--- src/rtl/logic_seq_pkg.sv ---
// rtl/logic_seq_pkg.sv - shared opcodes, FSM state encoding and data width for logic_seq
package logic_seq_pkg;

    localparam int DATA_W = 8;

    localparam logic [2:0] OP_AND   = 3'b000;
    localparam logic [2:0] OP_XOR   = 3'b001;
    localparam logic [2:0] OP_NAND  = 3'b010;
    localparam logic [2:0] OP_OR    = 3'b011;
    localparam logic [2:0] OP_NOT_A = 3'b100;
    localparam logic [2:0] OP_NOT_B = 3'b101;
    localparam logic [2:0] OP_NOR   = 3'b110;
    localparam logic [2:0] OP_XNOR  = 3'b111;

    typedef logic [1:0] state_t;

    localparam state_t IDLE = 2'd0;
    localparam state_t EXEC = 2'd1;
    localparam state_t DONE = 2'd2;

endpackage

--- src/rtl/logic_seq_bitwise.sv ---
// rtl/logic_seq_bitwise.sv - 8-bit bitwise logic unit, purely combinational
module bitwise
    import logic_seq_pkg::*;
(
    input  logic [2:0]        op_i,
    input  logic [DATA_W-1:0] a_i,
    input  logic [DATA_W-1:0] b_i,
    output logic [DATA_W-1:0] y_o
);

    always_comb begin
        y_o = '0;
        case (op_i)
            OP_AND:   y_o = a_i & b_i;
            OP_XOR:   y_o = a_i ^ b_i;
            OP_NAND:  y_o = ~(a_i & b_i);
            OP_OR:    y_o = a_i | b_i;
            OP_NOT_A: y_o = ~a_i;
            OP_NOT_B: y_o = ~b_i;
            OP_NOR:   y_o = ~(a_i | b_i);
            OP_XNOR:  y_o = ~(a_i ^ b_i);
            default:  y_o = '0;
        endcase
    end

endmodule

--- src/rtl/logic_seq.sv ---
// rtl/logic_seq.sv - command/result sequencer around the bitwise unit; LOGIC_SEQ_CHAIN_EN adds cmd_chain and an accumulator
module logic_seq
    import logic_seq_pkg::*;
(
    input  logic              clk,
    input  logic              rst_n,
    input  logic              cmd_valid,
    output logic              cmd_ready,
    input  logic [2:0]        cmd_op,
    input  logic [DATA_W-1:0] cmd_a,
    input  logic [DATA_W-1:0] cmd_b,
`ifdef LOGIC_SEQ_CHAIN_EN
    input  logic              cmd_chain,
`endif
    output logic              res_valid,
    input  logic              res_ready,
    output logic [DATA_W-1:0] res_data,
    output logic              res_zero,
    output logic              res_parity,
    output logic [2:0]        res_op,
    output logic [15:0]       ops_done
);

    state_t            state_q, state_d;
    logic [2:0]        op_q, op_d;
    logic [DATA_W-1:0] a_q, a_d;
    logic [DATA_W-1:0] b_q, b_d;
    logic [DATA_W-1:0] res_data_q, res_data_d;
    logic              res_zero_q, res_zero_d;
    logic              res_parity_q, res_parity_d;
    logic [2:0]        res_op_q, res_op_d;
    logic [15:0]       ops_done_q, ops_done_d;
    logic [DATA_W-1:0] alu_y;
    logic [DATA_W-1:0] a_sel;

`ifdef LOGIC_SEQ_CHAIN_EN
    logic [DATA_W-1:0] acc_q, acc_d;
    assign a_sel = cmd_chain ? acc_q : cmd_a;
`else
    assign a_sel = cmd_a;
`endif

    bitwise u_bitwise (
        .op_i (op_q),
        .a_i  (a_q),
        .b_i  (b_q),
        .y_o  (alu_y)
    );

    always_comb begin
        state_d      = state_q;
        op_d         = op_q;
        a_d          = a_q;
        b_d          = b_q;
        res_data_d   = res_data_q;
        res_zero_d   = res_zero_q;
        res_parity_d = res_parity_q;
        res_op_d     = res_op_q;
        ops_done_d   = ops_done_q;
`ifdef LOGIC_SEQ_CHAIN_EN
        acc_d        = acc_q;
`endif
        case (state_q)
            IDLE: begin
                if (cmd_valid) begin
                    op_d    = cmd_op;
                    a_d     = a_sel;
                    b_d     = cmd_b;
                    state_d = EXEC;
                end
            end
            EXEC: begin
                res_data_d   = alu_y;
                res_zero_d   = ~|alu_y;
                res_parity_d = ^alu_y;
                res_op_d     = op_q;
`ifdef LOGIC_SEQ_CHAIN_EN
                acc_d        = alu_y;
`endif
                state_d      = DONE;
            end
            DONE: begin
                // Counter wraps naturally; no saturation.
                if (res_ready) begin
                    ops_done_d = ops_done_q + 16'd1;
                    state_d    = IDLE;
                end
            end
            default: state_d = IDLE;
        endcase
    end

    always_ff @(posedge clk) begin
        if (!rst_n) begin
            state_q      <= IDLE;
            op_q         <= '0;
            a_q          <= '0;
            b_q          <= '0;
            res_data_q   <= '0;
            res_zero_q   <= 1'b1;
            res_parity_q <= 1'b0;
            res_op_q     <= '0;
            ops_done_q   <= '0;
`ifdef LOGIC_SEQ_CHAIN_EN
            acc_q        <= '0;
`endif
        end else begin
            state_q      <= state_d;
            op_q         <= op_d;
            a_q          <= a_d;
            b_q          <= b_d;
            res_data_q   <= res_data_d;
            res_zero_q   <= res_zero_d;
            res_parity_q <= res_parity_d;
            res_op_q     <= res_op_d;
            ops_done_q   <= ops_done_d;
`ifdef LOGIC_SEQ_CHAIN_EN
            acc_q        <= acc_d;
`endif
        end
    end

    assign cmd_ready  = (state_q == IDLE);
    assign res_valid  = (state_q == DONE);
    assign res_data   = res_data_q;
    assign res_zero   = res_zero_q;
    assign res_parity = res_parity_q;
    assign res_op     = res_op_q;
    assign ops_done   = ops_done_q;

endmodule

--- config.mk ---
export PLATFORM = asap7
export DESIGN_NAME = logic_seq
export DESIGN_NICKNAME = d
export VERILOG_FILES = /design/src/rtl/logic_seq_pkg.sv /design/src/rtl/logic_seq_bitwise.sv /design/src/rtl/logic_seq.sv
export SDC_FILE = /design/constraint.sdc
export NUM_CORES = 1
export LEC_CHECK = 0
export BUFFER_PORTS_ARGS = -buffer_cell BUFx2_ASAP7_75t_R
export CORE_MARGIN = 0.5
export CORE_UTILIZATION = 45
export CORNER = TC
export DETAILED_ROUTE_END_ITERATION = 8
export PLACE_DENSITY = 0.64
export SLEW_MARGIN = 30
export SYNTH_ARGS = -nofsm -noshare
export SYNTH_HDL_FRONTEND = slang
export SYNTH_SLANG_ARGS = --single-unit
--- constraint.sdc ---
# times in ps, capacitances in fF
create_clock -name clk -period 410 [get_ports clk]
set_input_delay 41 -clock clk [delete_from_list [all_inputs] [get_ports clk]]
set_output_delay 41 -clock clk [all_outputs]
set_load 0.5 [all_outputs]
# Yosys cells after proc, flatten, opt, wreduce, memory -nomap -nowiden
# Cells that the tools add are included.
[totals]
reg_bits = 50
inputBits = 23
out_inout_bits = 31
[classes]
add_sub_neg = 1
n_eq_ne = 11
n_mux = 4
bitwise_logic = 8
reduce_logical = 8
[op_table]
columns = ["op", "count"]
rows = [
  ["$pmux 8 s8", 1],
  ["$not 8->8", 5],
  ["$add 16x1->16 const B", 1],
  ["$eq 3x3->1 const B", 4],
  ["$and 8x8->8", 1],
  ["$or 8x8->8", 1],
  ["$reduce_or 8->1", 1],
  ["$reduce_xor 8->1", 1],
  ["$xor 8x8->8", 1],
  ["$eq 3x2->1 const B", 2],
  ["$pmux 2 s3", 1],
  ["$reduce_and 2->1", 3],
  ["$mux 2", 2],
  ["$eq 3x1->1 const B", 1],
  ["$logic_not 3->1", 1],
  ["$eq 2x1->1 const B", 1],
  ["$eq 2x2->1 const B", 1],
  ["$logic_not 2->1", 1],
  ["$ne 2x1->1 const B", 1],
  ["$ne 2x2->1 const B", 1],
  ["$logic_not 1->1", 1],
]

# Depth between registers and ports, before layout
[logic_depth]
word_depth = 5
mapped_depth = 10
depth_no_buf = 8

# Modules after synthesis
# From an unflattened synthesis, not the netlist that was laid out.
[unflattened]
hier_cells = 326
hier_area_um2 = 40.547
[by_module_without_submodules]
columns = ["mod", "instances", "cells_per_inst", "area_per_inst_um2", "seq_area_each_um2"]
rows = [
  ["logic_seq", 1, 245, 31.668, 14.580],
  ["bitwise", 1, 81, 8.879, 0.000],
]

# Worst setup path after synthesis
# OpenSTA, ideal clock, no wires.
[synth_timing]
path_type = "register to register"
from = "register state_q[0]"
to = "register ops_done_q[15], in the netlist ops_done[15]"
setup_ps = 14.9
t_arrival_ps = 357.8
setup_slack_ps = 37.3
stages_incl_launch_ff = 9
path_buffers = 0
synth_period_minus_slack_ps = 372.7
path_cell_list = "DFFHQNx1 -> INVx2 -> OR4x1 -> OR4x2 -> OR5x1 -> OR5x1 -> OR2x2 -> XNOR2x1 -> AND2x4"
[synth_via]
elab_chain_cells = 2
[synth_lines]
columns = ["element", "line_no", "source"]
rows = [
  ["from (decl)", "logic_seq.sv:24", "state_t state_q, state_d;"],
  ["from (signal assigned)", "logic_seq.sv:108", "state_q <= state_d;"],
  ["$eq 2x2->1", "logic_seq.sv:63", "case (state_q)"],
  ["$reduce_and 2->1 (no source line)", "--", ""],
  ["to (signal assigned)", "logic_seq.sv:116", "ops_done_q <= ops_done_d;"],
  ["to (decl)", "logic_seq.sv:32", "logic [15:0] ops_done_q, ops_done_d;"],
]
# Every way passes these cells.
# A chain may end at the register's enable or synchronous reset.

# Worst setup path in the final report
# Same ends and word-level chain as after synthesis.

==> impl_results.md <==
* Buf/Inv on CP at 1
* Setup TNS at 0 ps
* Synthesized Nets at 326
* Worst skew pair latency at just under 60 ps
* Critical Path RT at 458 ps
* Cells after synthesis at between 300 and 400
* Crit share post-route at around 93%
* Top cells by count, synth: DFFHQNx1, INVx1, AO21x1, OA211x2, NAND2x1
* # hold bufs at CTS at 0
* Clk pin slew, worst setup/hold paths at ~48 ps
* Number of H-tree levels at 2
* Drt total wl at approximately 650 um
* Total gr overflow at 0
* Row Count at 33
* Die height at 10.14 um
* Core area at 80.83 um^2
* Ys flop type: DFFHQNx1
* Synth-to-Final Area Change at 15.34%
* Post-CTS sizing at 0
* Peak supply drop at between 2 and 3 mV
* Antenna diodes at 0
* Vias in the first global route at 2529
* M3 wire length at 292 um
* M4 WL at about 45 um
* Die ar. at 102.9 um^2
* Family with the most delay on the worst path: simple AND/OR/NAND/NOR gates
* Top-level I/O count at 54
* # nets final at 373
* Fmax at approximately 2600 MHz
* Yosys cell types at 28
* Status: finished clean
* Synthesized area per cell at 0.1242 um^2
* CP startpoint kind: register
* DR vias at 2755
* Post-synth top area cell: DFFHQNx1
* Slew @ Worst Pin at 163.4 ps
* Starting Density at 46.55%
* Crit path arrival time at 431 ps
* Netlist area before placement at about 38 um^2
* RSZ-0062 raised after global routing: false
* Register bit count reported by yosys at 50
* Detailed placer's ending HPWL at approximately 470 um
* Post-CTS Setup Inserts at 0
* CP max stage delay at 65 ps
* Share of the synthesized area in the top cell type at approximately two fifths
* Slew HR at 48.92%
* Worst Hold Slack at around 6.4 ps
* Power Dens Cells at between 8000 and 9000 nW/um^2
* Tmin final at 383.0 ps
* Chip Width at 10.14 um
* CTS tree: built
* CP max FO at 7
* DR WL/cell at 1.547 um
* Synth area leaders: DFFHQNx1, OA211x2, AO21x1, INVx1, NAND2x1
* First-pass iteration count of the detailed router at 3
* Antenna Violating Nets Remaining at 0
* Clk buf depth at 2
* Hold Violations, Final at 0
* Vias/cell at 6.607
* Input/output buffers at 53
* Cell mode on critical path: OR5x1
* Routed length on M2 at between 200 and 300 um
* Largest net degree at the start of global routing at 51
* Leakage at roughly 37 nW
* Crit path kind: register to register
* Most common cell in the netlist: DFFHQNx1
* Placed cell area at 42.46 um^2
* Initial DRC Count at 76
* Final slew viol count at 0
* Number of max-cap violations at 0
* CTS Buf Count at 5
* Async SR Flop Fraction at 0%
* Num Clock Sinks at 50
* Yosys warning count at 1
* Filler cells at 466
* DRC violations left at 0
* Cell area after layout at 43.40 um^2
* Final setup fails at 0
* Global-route wire length before repair at 1060 um
* Root Buffer: BUFx2
* CP max-delay cell: DFFHQNx1
* Clock skew at 6.577 ps
* GPL Wtd Cong at 0.5280
* R2r setup slk at 27 ps
* Share of cells above drive strength 1 at 38.18%
* GRT Util Overall at about 8%
* CP Capture Type: register
* Class of the tightest hold or removal check: input port to register
* Fin util at a little over half
* Seq/Total Area, Yosys at 38.74%
* Crit path cell chain: INVx2 > OR4x1 > OR4x2 > OR5x1 > OR5x1 > OR2x2 > XNOR2x1 > AND2x4
[worst paths after layout]
| check | start | to | cells after the start |
|---|---|---|---|
| worst min register to register | res_zero$_SDFFE_PN1P_ | res_zero$_SDFFE_PN1P_ | 2 |
| worst max-delay path | state_q[0]$_SDFFE_PN0P_ | ops_done[15]$_SDFFE_PN0P_ | 8 |
| worst min-delay path | cmd_a[7] | a_q[7]$_SDFFE_PN0P_ | 2 |
| worst max register to register | state_q[0]$_SDFFE_PN0P_ | ops_done[15]$_SDFFE_PN0P_ | 8 |
[flip-flops by register name, summed over array words and instances (netlist names)]
register and count:
ops_done 16, a_q 8, b_q 8, res_data 8, op_q 3, res_op 3
state_q 2, res_parity 1, res_zero 1
[cells in the final DEF, fill, tap and decap left out, types with 5 or more instances in the layout]
master    synthesis  layout
OA21x2            8       8
XNOR2x2          10      10
OR2x2             8       8
AO22x1            5       5
OR3x1             6       6
BUFx2            16      59
NOR2x1           10      10
DFFHQNx1         50      50
OA211x2          30      30
AO21x1           35      35
AO221x1          10      10
AND3x1           20      20
INVx1            47      47
AND2x2            8       8
NAND2x1          21      21
[cell families (layout without fill, tap and decap cells)]
group                     count (synthesis)  in the layout  share of synthesized area, %
AOI/OAI and AO/OA                        94             94                         27.16
buffers and inverters                    65            113                         9.105
xor gates and xnor gates                 13             13                         5.579
and+or+nand+nor                          81             81                         19.41
DFF                                      50             50                         38.74
[area by class of cell]
type / instances / area (um^2) / share of cell area [%]
Inverter: 48 / 2.114 / 4.871
Sequential cell: 50 / 14.58 / 33.59
Clock inverter: 1 / 0.07290 / 0.1680
Timing Repair Buffer: 57 / 4.214 / 9.708
Multi-Input combinational cell: 188 / 19.62 / 45.21
Tap cell: 66 / 1.925 / 4.434
Clock buffer: 7 / 0.8748 / 2.015
[worst reg2reg max path: cells and delay by family (launching register included)]
family,cells,stage delay (ps)
and+or+nand+nor,6,284
DFF,1,65
xor gates and xnor gates,1,14
buffers and inverters,1,11
[power by group]
group | internal, mW | total [mW] | leakage, nW | switching, mW
Sequential | 0.154 | 0.162 | 11.2 | 0.00789
Combinational | 0.0587 | 0.0993 | 25.1 | 0.0406
Clock | 0.0400 | 0.0875 | 1.20 | 0.0474
[per-stage QoR]
step,power (mW),std cells,worst slack (ps)
final,0.3490,417,27.03
after global routing,0.3594,417,15.50
after CTS,0.3515,417,26.60
after detailed placement,0.2688,409,25.36
after global placement,0.2684,409,30.25
after floorplan,0.2559,303,37.30
[per-layer routing]
metal | vias up | global-route usage [%] | part of all wire [%]
M1 | 1130 | - | -
M2 | 1461 | 19.76 | 43
M3 | 131 | 14.22 | 45
M4 | 33 | 2.192 | 7.0
M5 | 0 | 3.037 | 4.3
M6 | 0 | 0 | 0
M7 | - | 0 | 0
Note: power is estimated with default switching activity, not from simulation.
